[src/rtl/score_pkg.sv]
// Shared types for the round sequencer: result codes, FSM state encoding and
// the first-event latch rule applied to each player.
package score_pkg;

    typedef logic [1:0] result_t;

    localparam result_t RES_MISS = 2'd0;
    localparam result_t RES_HIT  = 2'd1;
    localparam result_t RES_NONE = 2'd2;

    typedef enum logic [2:0] {
        S_IDLE,
        S_COLLECT,
        S_CALC,
        S_COOLDOWN,
        S_DONE
    } state_t;

    // Only the first event of a round sticks; a simultaneous hit and miss
    // resolves to a miss.
    function automatic result_t latch_result(input result_t cur,
                                             input logic    hit,
                                             input logic    miss);
        result_t res;
        res = cur;
        if (cur == RES_NONE) begin
            if (miss)
                res = RES_MISS;
            else if (hit)
                res = RES_HIT;
        end
        return res;
    endfunction

endpackage

[src/rtl/round_timer.sv]
// Loadable down-counter that stops at zero; used for both the response window
// and the inter-round cooldown.
module round_timer #(
    parameter int W = 1
) (
    input  logic         clk,
    input  logic         rst,
    input  logic         load,
    input  logic [W-1:0] load_val,
    input  logic         en,
    output logic         zero
);

    logic [W-1:0] count_q;
    logic [W-1:0] count_d;

    always_comb begin
        count_d = count_q;
        if (load)
            count_d = load_val;
        else if (en && (count_q != '0))
            count_d = count_q - W'(1);
    end

    always_ff @(posedge clk) begin
        if (rst)
            count_q <= '0;
        else
            count_q <= count_d;
    end

    assign zero = (count_q == '0);

endmodule

[src/rtl/score_round_ctrl.sv]
// Round sequencer in front of the two-player score accumulator.
// Optional early window close when both players have answered: SCORE_CTRL_EARLY_CLOSE_EN.
module score_round_ctrl
    import score_pkg::*;
#(
    parameter int ROUND_CYCLES    = 16,
    parameter int COOLDOWN_CYCLES = 4,
    parameter int NUM_ROUNDS      = 8
) (
    input  logic       clk,
    input  logic       rst,
    input  logic       start,
    input  logic       abort,
    input  logic       p1_hit,
    input  logic       p1_miss,
    input  logic       p2_hit,
    input  logic       p2_miss,
    output logic [1:0] b1,
    output logic [1:0] b2,
    output logic       start_calc,
    output logic [7:0] round_num,
    output logic       busy,
    output logic       game_done
);

    localparam int WIN_W  = (ROUND_CYCLES > 1) ? $clog2(ROUND_CYCLES) : 1;
    localparam int COOL_W = (COOLDOWN_CYCLES > 1) ? $clog2(COOLDOWN_CYCLES) : 1;
    localparam logic [WIN_W-1:0]  WIN_LOAD   = WIN_W'(ROUND_CYCLES - 1);
    localparam logic [COOL_W-1:0] COOL_LOAD  = COOL_W'(COOLDOWN_CYCLES - 1);
    localparam logic [7:0]        LAST_ROUND = 8'(NUM_ROUNDS);

    state_t        state_q, state_d;
    logic [7:0]    round_q, round_d;
    logic          win_load, win_en, win_zero;
    logic          cool_load, cool_en, cool_zero;
    logic          res_clear, b_load;
    logic          early_close;
    logic [1:0]    hit_v, miss_v;
    result_t [1:0] res_cap;
    result_t [1:0] b_cur;

    assign hit_v  = {p2_hit, p1_hit};
    assign miss_v = {p2_miss, p1_miss};

    generate
        for (genvar gi = 0; gi < 2; gi++) begin : g_player
            result_t res_q, res_d;
            result_t b_q, b_d;

            // Capture view includes this cycle's event so a last-cycle hit still counts.
            assign res_cap[gi] = (state_q == S_COLLECT)
                               ? latch_result(res_q, hit_v[gi], miss_v[gi])
                               : res_q;

            always_comb begin
                res_d = res_clear ? RES_NONE : res_cap[gi];
                b_d   = b_load ? res_cap[gi] : b_q;
            end

            always_ff @(posedge clk) begin
                if (rst) begin
                    res_q <= RES_NONE;
                    b_q   <= RES_NONE;
                end else begin
                    res_q <= res_d;
                    b_q   <= b_d;
                end
            end

            assign b_cur[gi] = b_q;
        end
    endgenerate

`ifdef SCORE_CTRL_EARLY_CLOSE_EN
    assign early_close = (res_cap[0] != RES_NONE) && (res_cap[1] != RES_NONE);
`else
    assign early_close = 1'b0;
`endif

    round_timer #(.W(WIN_W)) u_win_timer (
        .clk      (clk),
        .rst      (rst),
        .load     (win_load),
        .load_val (WIN_LOAD),
        .en       (win_en),
        .zero     (win_zero)
    );

    round_timer #(.W(COOL_W)) u_cool_timer (
        .clk      (clk),
        .rst      (rst),
        .load     (cool_load),
        .load_val (COOL_LOAD),
        .en       (cool_en),
        .zero     (cool_zero)
    );

    always_comb begin
        state_d    = state_q;
        round_d    = round_q;
        win_load   = 1'b0;
        win_en     = 1'b0;
        cool_load  = 1'b0;
        cool_en    = 1'b0;
        res_clear  = 1'b0;
        b_load     = 1'b0;
        start_calc = 1'b0;
        game_done  = 1'b0;

        case (state_q)
            S_IDLE: begin
                if (start) begin
                    round_d   = '0;
                    win_load  = 1'b1;
                    res_clear = 1'b1;
                    state_d   = S_COLLECT;
                end
            end
            S_COLLECT: begin
                win_en = 1'b1;
                // Codes and round count update on entry so they are valid during the strobe.
                if (win_zero || early_close) begin
                    b_load  = 1'b1;
                    round_d = round_q + 8'd1;
                    state_d = S_CALC;
                end
            end
            S_CALC: begin
                start_calc = 1'b1;
                cool_load  = 1'b1;
                state_d    = (round_q == LAST_ROUND) ? S_DONE : S_COOLDOWN;
            end
            S_COOLDOWN: begin
                cool_en = 1'b1;
                if (cool_zero) begin
                    win_load  = 1'b1;
                    res_clear = 1'b1;
                    state_d   = S_COLLECT;
                end
            end
            S_DONE: begin
                game_done = 1'b1;
                state_d   = S_IDLE;
            end
            default: state_d = S_IDLE;
        endcase

        if (abort && (state_q != S_IDLE)) begin
            state_d    = S_IDLE;
            start_calc = 1'b0;
            b_load     = 1'b0;
            round_d    = round_q;
            win_load   = 1'b0;
            cool_load  = 1'b0;
            res_clear  = 1'b0;
        end
    end

    always_ff @(posedge clk) begin
        if (rst) begin
            state_q <= S_IDLE;
            round_q <= '0;
        end else begin
            state_q <= state_d;
            round_q <= round_d;
        end
    end

    assign b1        = b_cur[0];
    assign b2        = b_cur[1];
    assign round_num = round_q;
    assign busy      = (state_q != S_IDLE);

endmodule

[config.mk]
export PLATFORM = ihp-sg13g2
export DESIGN_NAME = score_round_ctrl
export DESIGN_NICKNAME = d
export VERILOG_FILES = /design/src/rtl/score_pkg.sv /design/src/rtl/round_timer.sv /design/src/rtl/score_round_ctrl.sv
export SDC_FILE = /design/constraint.sdc
export NUM_CORES = 1
export LEC_CHECK = 0
export BUFFER_PORTS_ARGS = -buffer_cell sg13g2_buf_1
export CAP_MARGIN = 20
export CELL_PAD_IN_SITES_DETAIL_PLACEMENT = 0
export CELL_PAD_IN_SITES_GLOBAL_PLACEMENT = 1
export CORE_MARGIN = 30
export CORE_UTILIZATION = 40
export DETAILED_ROUTE_END_ITERATION = 16
export MAX_ROUTING_LAYER = Metal4
export PLACE_DENSITY_LB_ADDON = 0.1
export SKIP_LAST_GASP = 1
export SYNTH_ARGS = -nofsm -noshare
export SYNTH_HDL_FRONTEND = slang
export SYNTH_SLANG_ARGS = --single-unit
[constraint.sdc]
create_clock -name clk -period 1.18 [get_ports clk]
set_clock_uncertainty 0.2 [all_clocks]
set_input_delay 0.354 -clock clk [delete_from_list [all_inputs] [get_ports clk]]
set_output_delay 0.354 -clock clk [all_outputs]
set_load 0.1 [all_outputs]
==> impl_summary.txt, run 1 <==
----------------------------------------------------
[Outcome]
  Status ... complete, but fails checks
  Violations in the final reports ... setup timing

[Timing]
  Shortest clock period the worst path allows after layout ... 1430 ps
  Slack of the critical path ... -250 ps
  Final hold violations ... 0
  Share of the clock period used by the worst path after layout ... 1.21
  Number of endpoints failing setup at the final stage ... 24
  Pins over their fanout limit ... 0
  Slew at the pin with the worst max-slew slack ... 261 ps
  Max-slew headroom ... 0.896
  Setup TNS Final ... -3010 ps
  Setup repair after global routing missed its margin ... true
  Number of pins with negative max-slew slack in the final report ... 0
  Max Fclk ... 0.699 GHz

[Floorplanning]
  Initial standard-cell utilization of the core ... 0.420
  Tapcell Cnt ... 0
  Core Footprint ... 0.00595 mm²
  Site row count ... 20
  Vertical die dimension ... 139 µm
  Floorplan die width ... 139 µm
  Number of primary I/O pins ... 23
  Die outline area ... 0.0193 mm²

[Worst hold path]
  Path class of the lowest-slack min-delay path ... flop to flop
  Terminating pin of the worst hold path ... b2[0]$_SDFFE_PP0P_
  Hold_sp ... b2[0]$_SDFFE_PP0P_
  Instance count along the most critical hold path ... 2

[Routing]
  Wirelength, routed ... 5630 µm
  First-pass iteration count of the detailed router ... 4
  Drc violations ... 0
  Number of DRC violations after detailed-routing iteration 0 ... 53
  Vias per cell ... 5.23
  Detailed-route via count ... 1380
  Routed wirelength normalized by instance count ... 21.3 µm
  Number of nets still failing antenna checks after routing ... 0

[Worst setup path]
  Cell family with the largest share of critical-path delay ... simple AND/OR/NAND/NOR gates
  Category of the worst setup path capture point ... primary output
  Max Fanout on Critical Path ... 3
  Number of buffers and inverters on the critical path ... 2
  Arrival @ worst endpoint ... 880 ps
  RR Startpoint ... state_q[0]$_SDFFE_PP0P_
  Largest stage delay on the critical path ... 210 ps
  Internal reg-to-reg setup slack ... -180 ps
  Element type at the critical path start ... flop
  Reg-to-reg critical path endpoint ... b2[1]$_SDFFE_PP1P_
  Crit path kind ... flop to primary output
  Worst reg-to-reg path cell count ... 8
  Required time of the worst setup path ... 630 ps
  Cell depth of the worst setup path ... 4
  Critical-path top delay cell ... sg13g2_dfrbpq_2
  Critical path, cell by cell ... buf_2 > nand3b_1 > nor2_2 > buf_8

[Pwr]
  Share of total power in the clock network ... 0.177
  P per Cell Area ... 510 mW/mm²
  Worst VDD drop ... 5.27 mV
  Fraction of power spent switching nets ... 0.221
  Net Sw Power ... 439 µW
  Design internal power ... 1.55 mW
  Leakage Power ... 157 nW
  Portion of total power attributed to combinational logic ... 0.220
  Reg power frac ... 0.604

[Clocking]
  Clock-pin slew on the worst setup and hold paths ... 50 ps
  Clock sink count ... 25
  Clock tree from TritonCTS ... built
  H-Tree Level Count ... 2
  Clock Latency Late Sink ... 190 ps
  Number of hold-repair buffers added at the cts stage ... 0
  Clock Path Buffers ... 2
  Number of buffers inserted during clock tree synthesis ... 5
  Clock root buffer ... sg13g2_buf_4

[GRT]
  Global Route Usage Sum ... 0.0549
  Global-route wire length before repair ... 8820 µm
  GRT overflow ... 0
  Antenna violations before repair ... 0
  Metal2 usage ... 0.106
  Metal3 usage ... 0.0578
  Global route hottest layer ... Metal2
  Metal4 track utilization from global routing ... 0
  Pin count of the biggest net entering global routing ... 9
  Number of global-route vias before repair ... 1421

[Layout]
  Fraction of layout cells with a size suffix above 1 ... 0.330
  Fill cell instance count of the final layout ... 311
  Total number of nets in the final design ... 271
  Fin area ... 0.00391 mm²
  Layout Area Growth over Synthesis ... 56.2%
  Number of diodes ... 0

[Synthesis]
  Cell types with the largest area share after synthesis ... sg13g2_dfrbpq_1 (49%), sg13g2_a21oi_1 (6.2%), sg13g2_nor2_1 (4.9%), sg13g2_nand2_1 (4.4%), sg13g2_o21ai_1 (4.0%)
  Number of flip-flops and latches in the synthesized netlist ... 25
  Syn_area_per_cell ... 15.8 µm²
  Sequential element share of the synthesized area ... 0.490
  Library cell with the largest summed area after synthesis ... sg13g2_dfrbpq_1
  Yosys Warn Count ... 1
  Synthesized area ... 0.00250 mm²
  Most common cell in the synthesized netlist ... sg13g2_dfrbpq_1
  Number of instances in the synthesized netlist ... 158
  Most instantiated flip-flop cell in the synthesis netlist ... sg13g2_dfrbpq_1
  Number of distinct library cell variants in the gate-level netlist after synthesis ... 31
  Area fraction of the dominant cell type after synthesis ... 0.490
  Commonest cells post-synth ... sg13g2_dfrbpq_1 (25), sg13g2_a21oi_1 (17), sg13g2_nor2_1 (17)

[Place]
  RD Place Congestion ... 0.593
  Port-buffer cells ... 22
  Post-place instance area ... 0.00329 mm²
  Final HPWL DP ... 4230 µm

[Job]
  Count of maximum capacitance violations ... 0

----------------------------------------------------
placed cells by master, fill, tap and decap left out, types with 4 or more instances in the layout:
cell / synthesis / layout
sg13g2_inv_1: 10 / 11
sg13g2_dfrbpq_2: 0 / 10
sg13g2_or2_1: 5 / 4
sg13g2_nand2b_1: 8 / 6
sg13g2_a21oi_2: 0 / 6
sg13g2_nor3_2: 1 / 6
sg13g2_buf_1: 1 / 43
sg13g2_o21ai_1: 11 / 11
sg13g2_dfrbpq_1: 25 / 15
sg13g2_nor2_1: 17 / 13
sg13g2_xnor2_1: 4 / 4
sg13g2_a21oi_1: 17 / 11
sg13g2_nor2b_1: 7 / 4
sg13g2_nor4_2: 1 / 5
sg13g2_nand2_1: 15 / 13
sg13g2_tiehi: 1 / 25
sg13g2_buf_4: 1 / 12
sg13g2_nor2_2: 0 / 4
sg13g2_nor2b_2: 2 / 5
sg13g2_buf_16: 1 / 5
sg13g2_buf_8: 1 / 14
sg13g2_buf_2: 1 / 10
sg13g2_nand3_1: 4 / 4
layer usage:
metal	up-vias	share of wire	wire (µm)
Metal5	-	0	0
Metal4	0	0.028	158
Metal3	40	0.39	2200
Metal2	604	0.58	3270
Metal1	736	-	-
metrics by stage:
step	setup WS [ps]	total power, mW	instances	utilization	hold slack [ps]
after floorplan	-162	1.45	182	-	82.0
after global placement	-261	1.53	238	0.553	93.3
after detailed placement	-324	1.54	238	0.553	106
after CTS	-215	1.97	260	0.613	124
after global routing	-314	2.07	264	0.656	128
final	-250	1.99	264	0.656	109
repair_timing:
action	in CTS	in global routing
hold endpoints to repair	0	0
setup buffers	18	10
resized for setup	28	30
pin swaps	17	17
endpoints found under the setup margin	27	32
gates cloned	0	0
worst max path at each step:
stage | end | slack (ps) | start
after floorplan | start_calc | -160 | state_q[0]$_SDFFE_PP0P_
after global placement | round_num[2]$_SDFFE_PP0P_ | -260 | start
after detailed placement | round_num[5]$_SDFFE_PP0P_ | -320 | start
after CTS | start_calc | -220 | state_q[0]$_SDFFE_PP0P_
after global routing | start_calc | -310 | state_q[0]$_SDFFE_PP0P_
final | start_calc | -250 | state_q[0]$_SDFFE_PP0P_
worst reg2reg max path: stages (launching register included):
cell	delay (ps)
sg13g2_dfrbpq_2	210
sg13g2_buf_8	80
sg13g2_nor2b_2	100
sg13g2_o21ai_1	120
sg13g2_buf_1	90
sg13g2_or3_2	220
sg13g2_buf_1	90
sg13g2_nand2_1	40
sg13g2_nand3b_1	70
kinds of logic (layout without fill, tap and decap cells):
logic type | after synthesis | count (layout) | share of synthesized area
AOI/OAI and AO/OA | 29 | 29 | 0.106
xor gates and xnor gates | 5 | 5 | 0.0290
buffers and inverters | 15 | 97 | 0.0617
DFF | 25 | 25 | 0.490
muxes | 1 | 1 | 0.00726
other | 1 | 25 | 0.00290
and+or+nand+nor | 82 | 82 | 0.303
cell type report:
class	instances	area, µm²	share of cell area
clock inverters	3	16.3	0.00418
repair buffers	79	1060	0.272
clock buffers	5	72.6	0.0186
tie cells	25	181	0.0464
inverters	10	58.1	0.0149
flip-flops and latches	25	1240	0.318
multi-input cells	117	1270	0.326
sequential cells by signal, indices dropped and copies added, names as in the netlist:
| signal | cells |
|---|---|
| b2 | 2 |
| g_player.res_q | 4 |
| u_win_timer.count_q | 4 |
| b1 | 2 |
| u_cool_timer.count_q | 2 |
| round_num | 8 |
| state_q | 3 |
power groups by stage:
stage          sequential, mW  combinational (mW)  clock [mW]
6_report                 1.20               0.437       0.352
5_1_grt                  1.20               0.470       0.395
4_1_cts                  1.20               0.400       0.364
3_5_place_dp             1.22               0.322           0
3_3_place_gp             1.22               0.313           0
2_1_floorplan            1.25               0.196           0
Note: power is estimated with default switching activity, not from simulation.
==> inputs of run 2 (changes only) <==
--- a/config.mk
+++ b/config.mk
@@ -7,7 +7,7 @@
 export LEC_CHECK = 0
 export BUFFER_PORTS_ARGS = -buffer_cell sg13g2_buf_1
 export CAP_MARGIN = 20
-export CELL_PAD_IN_SITES_DETAIL_PLACEMENT = 0
+export CELL_PAD_IN_SITES_DETAIL_PLACEMENT = 1
 export CELL_PAD_IN_SITES_GLOBAL_PLACEMENT = 1
 export CORE_MARGIN = 30
 export CORE_UTILIZATION = 40
==> run 2 against run 1 <==
Against the previous run:
- the flow still finishes with violations (setup timing)
- wire length increased by 31%
- cell count increased by 0.76%
- clock-buffer cell count unchanged
- via count increased by 10%
- critical path type is now flop to flop
- non-clock buffer count increased by 2
- clock power increased by 4%
- highest routed layer unchanged
- maximum frequency decreased by 0.65%
- largest power group unchanged
- register-to-register slack got worse by 80 ps
==> impl_summary.txt, run 2 (synthesized netlist as in run 1, its figures left out) <==
----------------------------------------------------
[Timing]
  Number of endpoints failing setup at the final stage ... 26 (+8.3%)
  Max-slew headroom ... 0.899 (+0.00323)
  Number of pins with negative max-slew slack in the final report ... 0 (unchanged)
  Setup repair after global routing missed its margin ... true
  Final Hold Slack ... 115 ps (+6.87 ps)
  Shortest clock period the worst path allows after layout ... 1440 ps (+9.32 ps)
  Setup TNS Final ... -4340 ps (-1330 ps)
  Slew at the pin with the worst max-slew slack ... 253 ps (-8.09 ps)
  Slack of the critical path ... -259 ps (-9.33 ps)
  Pins over their fanout limit ... 0 (unchanged)
  Share of the clock period used by the worst path after layout ... 1.22 (+0.00790)
  Final hold violations ... 0 (unchanged)
  Max Fclk ... 0.695 GHz (-0.65%)

[Worst hold path]
  Path class of the lowest-slack min-delay path ... flop to flop
  Hold_sp ... b1[0]$_SDFFE_PP0P_
  Instance count along the most critical hold path ... 2 (unchanged)
  Terminating pin of the worst hold path ... b1[0]$_SDFFE_PP0P_

[Routing]
  Metal4 wirelength from detailed routing ... 387 µm (+140%)
  First-pass iteration count of the detailed router ... 4 (unchanged)
  Routed Metal2 length ... 4360 µm (+33%)
  Vias per cell ... 5.71 (+9.3%)
  Wirelength, routed ... 7360 µm (+31%)
  Sum of Metal3 wire segment lengths after detailed routing ... 2610 µm (+18%)
  Routed wirelength normalized by instance count ... 27.7 µm (+30%)
  Detailed-route via count ... 1520 (+10%)
  Number of DRC violations after detailed-routing iteration 0 ... 113 (+110%)
  Drc violations ... 0 (unchanged)
  Number of nets still failing antenna checks after routing ... 0 (unchanged)

[Layout]
  Layout Area Growth over Synthesis ... 57.5%
  Most frequent cells in the layout ... sg13g2_buf_1 (39), sg13g2_tiehi (25), sg13g2_buf_2 (16)
  Total number of nets in the final design ... 273 (+0.74%)
  Most common library cell in the layout ignoring fill and taps ... sg13g2_buf_1
  Fraction of layout cells with a size suffix above 1 ... 0.338 (+0.00880)
  Number of diodes ... 0 (unchanged)
  Fin area ... 0.00394 mm² (+0.84%)
  Max reg flops ... 8 (unchanged)
  Fraction of the core area covered by cells at the end of the flow ... 0.662 (+0.00549)

[Worst setup path]
  Crit path kind ... flop to flop
  Element type at the critical path start ... flop
  Internal reg-to-reg setup slack ... -260 ps (-80 ps)
  Max Fanout on Critical Path ... 5 (+2)
  Reg-to-reg critical path endpoint ... b2[0]$_SDFFE_PP0P_
  Arrival @ worst endpoint ... 1310 ps (+430 ps)
  Worst reg-to-reg path cell count ... 8 (unchanged)
  Required time of the worst setup path ... 1050 ps (+420 ps)
  Category of the worst setup path capture point ... flop
  RR Startpoint ... state_q[0]$_SDFFE_PP0P_
  Worst setup path start ... state_q[0]$_SDFFE_PP0P_

[Floorplanning]
  Tapcell Cnt ... 0 (unchanged)
  Number of primary I/O pins ... 23 (unchanged)
  Die outline area ... 0.0193 mm² (unchanged)
  Initial standard-cell utilization of the core ... 0.420 (unchanged)
  Core Footprint ... 0.00595 mm² (unchanged)
  Site row count ... 20 (unchanged)
  Vertical die dimension ... 139 µm (unchanged)
  Floorplan die width ... 139 µm (unchanged)

[GRT]
  Global-route wire length before repair ... 10900 µm (+24%)
  Pin count of the biggest net entering global routing ... 9 (unchanged)
  Global route hottest layer ... Metal2
  Metal4 track utilization from global routing ... 0.00488 (+0.00488)
  Metal2 usage ... 0.140 (+0.0335)
  Metal3 usage ... 0.0629 (+0.00508)
  Number of global-route vias before repair ... 1585 (+12%)
  Global Route Usage Sum ... 0.0686 (+0.0137)
  Antenna violations before repair ... 0 (unchanged)
  GRT overflow ... 0 (unchanged)

[Pwr]
  Post-layout power ... 2.01 mW (+0.90%)
  Leakage Power ... 124 nW (-21%)
  Worst VDD drop ... 3.11 mV (-41%)
  P per Cell Area ... 510 mW/mm² (about the same)

[Place]
  Post-place instance area ... 0.00329 mm² (unchanged)
  Port-buffer cells ... 22 (unchanged)
  Final HPWL DP ... 4840 µm (+14%)
  RD Place Congestion ... 0.593 (unchanged)

[Job]
  Count of maximum capacitance violations ... 0 (unchanged)

[Clocking]
  H-Tree Level Count ... 2 (unchanged)
  Clock sink count ... 25 (unchanged)
  Clock Path Buffers ... 2 (unchanged)
  Number of buffers inserted during clock tree synthesis ... 5 (unchanged)
  Clock root buffer ... sg13g2_buf_4
  Clock Latency Late Sink ... 200 ps (about the same)
  Number of hold-repair buffers added at the cts stage ... 0 (unchanged)
  Clock tree from TritonCTS ... built
  Clock-pin slew on the worst setup and hold paths ... 50 ps (about the same)

[Outcome]
  Status ... complete, but fails checks
  Violations in the final reports ... setup timing

----------------------------------------------------
-- run 2: stage by stage --
step | worst slack [ps] | instances
after detailed placement | -292 | 238
after CTS | -205 | 264
final | -259 | 266
after global placement | -261 | 238
after global routing | -297 | 266
after floorplan | -162 | 182
-- run 2: report_power, final --
group          switching, mW  internal (mW)
clock network          0.202          0.165
logic                  0.248          0.193
registers             0.0212           1.18
total                  0.471           1.54
-- run 2: cell type report --
class | instances | area (µm²)
Fill cell | 412 | 2010
Multi-Input combinational cell | 117 | 1260
Clock buffer | 5 | 72.6
Tie cell | 25 | 181
Inverter | 10 | 58.1
Clock inverter | 3 | 16.3
Timing Repair Buffer | 81 | 1110
Sequential cell | 25 | 1250
-- run 2: worst max-delay path: stages (launching register included) --
cell and delay [ps]:
sg13g2_dfrbpq_2 210, sg13g2_buf_1 110, sg13g2_buf_8 90, sg13g2_nor2b_2 110, sg13g2_nand2_2 80, sg13g2_or3_2 230
sg13g2_buf_8 100, sg13g2_or2_1 110, sg13g2_a21oi_2 60
-- run 2: repair_timing --
action	4_1_cts	5_1_grt
setup endpoints to repair	28	34
cloned	0	0
setup buffers	18	7
gates resized for setup	34	27
pin swaps	18	10
-- run 2: layer usage --
layer | part of all wire | up-vias
Metal1 | - | 741
Metal2 | 0.59 | 731
Metal3 | 0.35 | 48
Metal4 | 0.053 | 0
Metal5 | 0 | -
-- run 2: how the worst max path moves through the flow --
stage | end | depth (start not counted)
after floorplan | start_calc | 3
after global placement | round_num[2]$_SDFFE_PP0P_ | 7
after detailed placement | round_num[2]$_SDFFE_PP0P_ | 7
after CTS | start_calc | 4
after global routing | b2[0]$_SDFFE_PP0P_ | 8
final | b2[0]$_SDFFE_PP0P_ | 8
==> inputs of run 3 (changes only) <==
--- a/config.mk
+++ b/config.mk
@@ -14,7 +14,7 @@
 export DETAILED_ROUTE_END_ITERATION = 16
 export MAX_ROUTING_LAYER = Metal4
 export PLACE_DENSITY_LB_ADDON = 0.1
-export SKIP_LAST_GASP = 1
+export SETUP_SLACK_MARGIN = 0.5
 export SYNTH_ARGS = -nofsm -noshare
 export SYNTH_HDL_FRONTEND = slang
 export SYNTH_SLANG_ARGS = --single-unit
==> run 3 against run 2 <==
Against the previous run:
- the run still ends with setup timing unresolved
- wire length increased by 35%
- setup slack got worse by 39 ps
- clock-buffer cell count is the same
- cell count up 9.0%
- power is 6.2% higher
- sequential share of layout area is 3.6 points lower
- core utilization grew 9.1 points
- die area unchanged
- critical path depth is 1 higher
- global-route usage rose by 0.86 points
- highest routed layer unchanged
==> impl_summary.txt, run 3 (synthesized netlist as in run 1, its figures left out) <==
----------------------------------------------------
[Outcome]
  Status ... complete, but fails checks
  Violations in the final reports ... setup timing

[Clocking]
  Clock tree from TritonCTS ... built
  Clock-pin slew on the worst setup and hold paths ... 50 ps (about the same)
  Clock Latency Late Sink ... 200 ps (about the same)
  H-Tree Level Count ... 2 (unchanged)
  Number of hold-repair buffers added at the cts stage ... 0 (unchanged)
  Clock sink count ... 25 (unchanged)
  Clock Path Buffers ... 2 (unchanged)
  Number of buffers inserted during clock tree synthesis ... 5 (unchanged)
  Clock root buffer ... sg13g2_buf_4

[Layout]
  Fraction of layout cells with a size suffix above 1 ... 0.390 (+0.0513)
  Fraction of the core area covered by cells at the end of the flow ... 0.752 (+0.0905)
  Most common library cell in the layout ignoring fill and taps ... sg13g2_buf_1
  Number of diodes ... 0 (unchanged)
  Multi-input logic area ... 0.00133 mm² (+6.1%)
  Total number of nets in the final design ... 297 (+8.8%)
  Fill cell instance count of the final layout ... 366 (-11%)
  Area used by sequential logic in the layout ... 0.00125 mm² (+0.58%)
  Layout Area Growth over Synthesis ... 79.1%
  Max reg flops ... 8 (unchanged)
  Most frequent cells in the layout ... sg13g2_buf_1 (62), sg13g2_tiehi (25), sg13g2_buf_8 (17)
  Fin area ... 0.00448 mm² (+14%)

[Floorplanning]
  Initial standard-cell utilization of the core ... 0.420 (unchanged)
  Die outline area ... 0.0193 mm² (unchanged)
  Tapcell Cnt ... 0 (unchanged)
  Number of primary I/O pins ... 23 (unchanged)
  Floorplan die width ... 139 µm (unchanged)
  Vertical die dimension ... 139 µm (unchanged)
  Site row count ... 20 (unchanged)
  Core Footprint ... 0.00595 mm² (unchanged)

[Worst setup path]
  Arrival @ worst endpoint ... 1360 ps (+50 ps)
  Element type at the critical path start ... flop
  Worst setup path start ... state_q[0]$_SDFFE_PP0P_
  RR Startpoint ... state_q[0]$_SDFFE_PP0P_
  Crit path kind ... flop to flop
  Required time of the worst setup path ... 1060 ps (about the same)
  Max Fanout on Critical Path ... 7 (+2)
  Category of the worst setup path capture point ... flop

[Routing]
  Sum of Metal3 wire segment lengths after detailed routing ... 3600 µm (+38%)
  Drc violations ... 0 (unchanged)
  First-pass iteration count of the detailed router ... 4 (unchanged)
  Routed wirelength normalized by instance count ... 34.2 µm (+24%)
  Routed Metal2 length ... 5450 µm (+25%)
  Wirelength, routed ... 9910 µm (+35%)
  Detailed-route via count ... 1743 (+15%)
  Number of DRC violations after detailed-routing iteration 0 ... 117 (+3.5%)
  Number of nets still failing antenna checks after routing ... 0 (unchanged)
  Top Metal Used ... Metal4
  Vias per cell ... 6.01 (+5.2%)
  Metal4 wirelength from detailed routing ... 861 µm (+120%)

[Pwr]
  Reg power frac ... 0.567 (-0.031)
  Net Sw Power ... 540 µW (+15%)
  Portion of total power attributed to combinational logic ... 0.253 (+0.034)
  Worst VDD drop ... 6.54 mV (+110%)
  Fraction of power spent switching nets ... 0.253 (+0.0186)
  Leakage Power ... 104 nW (-16%)
  Design internal power ... 1.59 mW (+3.6%)
  P per Cell Area ... 477 mW/mm² (-6.6%)
  Post-layout power ... 2.13 mW (+6.2%)
  Share of total power in the clock network ... 0.181 (about the same)

[GRT]
  Antenna violations before repair ... 0 (unchanged)
  Global Route Usage Sum ... 0.0772 (+0.00864)
  Number of global-route vias before repair ... 1673 (+5.6%)
  Global-route wire length before repair ... 12200 µm (+12%)
  GRT overflow ... 0 (unchanged)
  Pin count of the biggest net entering global routing ... 9 (unchanged)

[Job]
  Count of maximum capacitance violations ... 0 (unchanged)

[Timing]
  Share of the clock period used by the worst path after layout ... 1.25 (+0.0327)
  Max Fclk ... 0.677 GHz (-2.6%)
  Slack of the critical path ... -298 ps (-38.6 ps)
  Pins over their fanout limit ... 0 (unchanged)
  Slew at the pin with the worst max-slew slack ... 234 ps (-18.4 ps)
  Final hold violations ... 0 (unchanged)
  Setup repair after global routing missed its margin ... true
  Number of pins with negative max-slew slack in the final report ... 0 (unchanged)
  Max-slew headroom ... 0.907 (+0.00733)
  Shortest clock period the worst path allows after layout ... 1480 ps (+38.6 ps)
  Final Hold Slack ... 143 ps (+27.1 ps)
  Number of endpoints failing setup at the final stage ... 28 (+7.7%)

[Place]
  RD Place Congestion ... 0.604 (+1.8%)
  Post-place instance area ... 0.00339 mm² (+3.0%)
  Final HPWL DP ... 4560 µm (-5.8%)
  Port-buffer cells ... 22 (unchanged)

[Worst hold path]
  Hold_sp ... u_cool_timer.count_q[1]$_SDFFE_PP0P_
  Path class of the lowest-slack min-delay path ... flop to flop

----------------------------------------------------
## run 3: timing repair
item,CTS,global route
pin swaps,19,16
setup buffers,28,11
gates resized for setup,58,31
setup endpoints to repair,40,40
## run 3: through the flow
step | worst slack, ps | setup TNS (ps) | instances
floorplan | -162 | -1900 | 182
global placement | -258 | -3980 | 243
detailed placement | -341 | -4670 | 243
CTS | -184 | -2680 | 279
global route | -391 | -8170 | 290
finish | -298 | -6440 | 290
## run 3: per-layer routing
layer   up-vias  global-route usage
Metal1      791                   -
Metal2      860               0.153
Metal3       92              0.0776
Metal4        0             0.00116
Metal5        -                   -
## run 3: area by class of cell
class / count / area share
clock buffer: 5 / 0.0162
clock inverter: 3 / 0.00365
inverter: 10 / 0.0142
multi-input combinational: 117 / 0.297
sequential: 25 / 0.280
tie: 25 / 0.0405
timing repair buffer: 105 / 0.348
## run 3: critical path, cell delays in order (launching register included)
cell,delay [ps]
sg13g2_dfrbpq_2,230
sg13g2_buf_1,90
sg13g2_buf_1,70
sg13g2_nand2b_1,110
sg13g2_nor3_2,190
sg13g2_buf_1,110
sg13g2_nor2b_2,130
sg13g2_buf_1,100
sg13g2_a21oi_2,40
sg13g2_a21oi_2,70
## run 3: power by group through the flow
| stage | clock network, mW | logic (mW) | registers, mW |
|---|---|---|---|
| final | 0.386 | 0.539 | 1.21 |
| after global routing | 0.419 | 0.568 | 1.21 |
| after global placement | 0 | 0.331 | 1.22 |
| after floorplan | 0 | 0.200 | 1.26 |
| after detailed placement | 0 | 0.344 | 1.22 |
| after CTS | 0.368 | 0.435 | 1.21 |
## run 3: worst paths after layout
path	endpoint	slack (ps)	depth (start not counted)
worst max-delay path	u_win_timer.count_q[0]$_SDFFE_PP0P_	-300	9
worst min-delay path	u_cool_timer.count_q[0]$_SDFFE_PP0P_	140	2
worst max register to register	u_win_timer.count_q[0]$_SDFFE_PP0P_	-300	9
worst min register to register	u_cool_timer.count_q[0]$_SDFFE_PP0P_	140	2
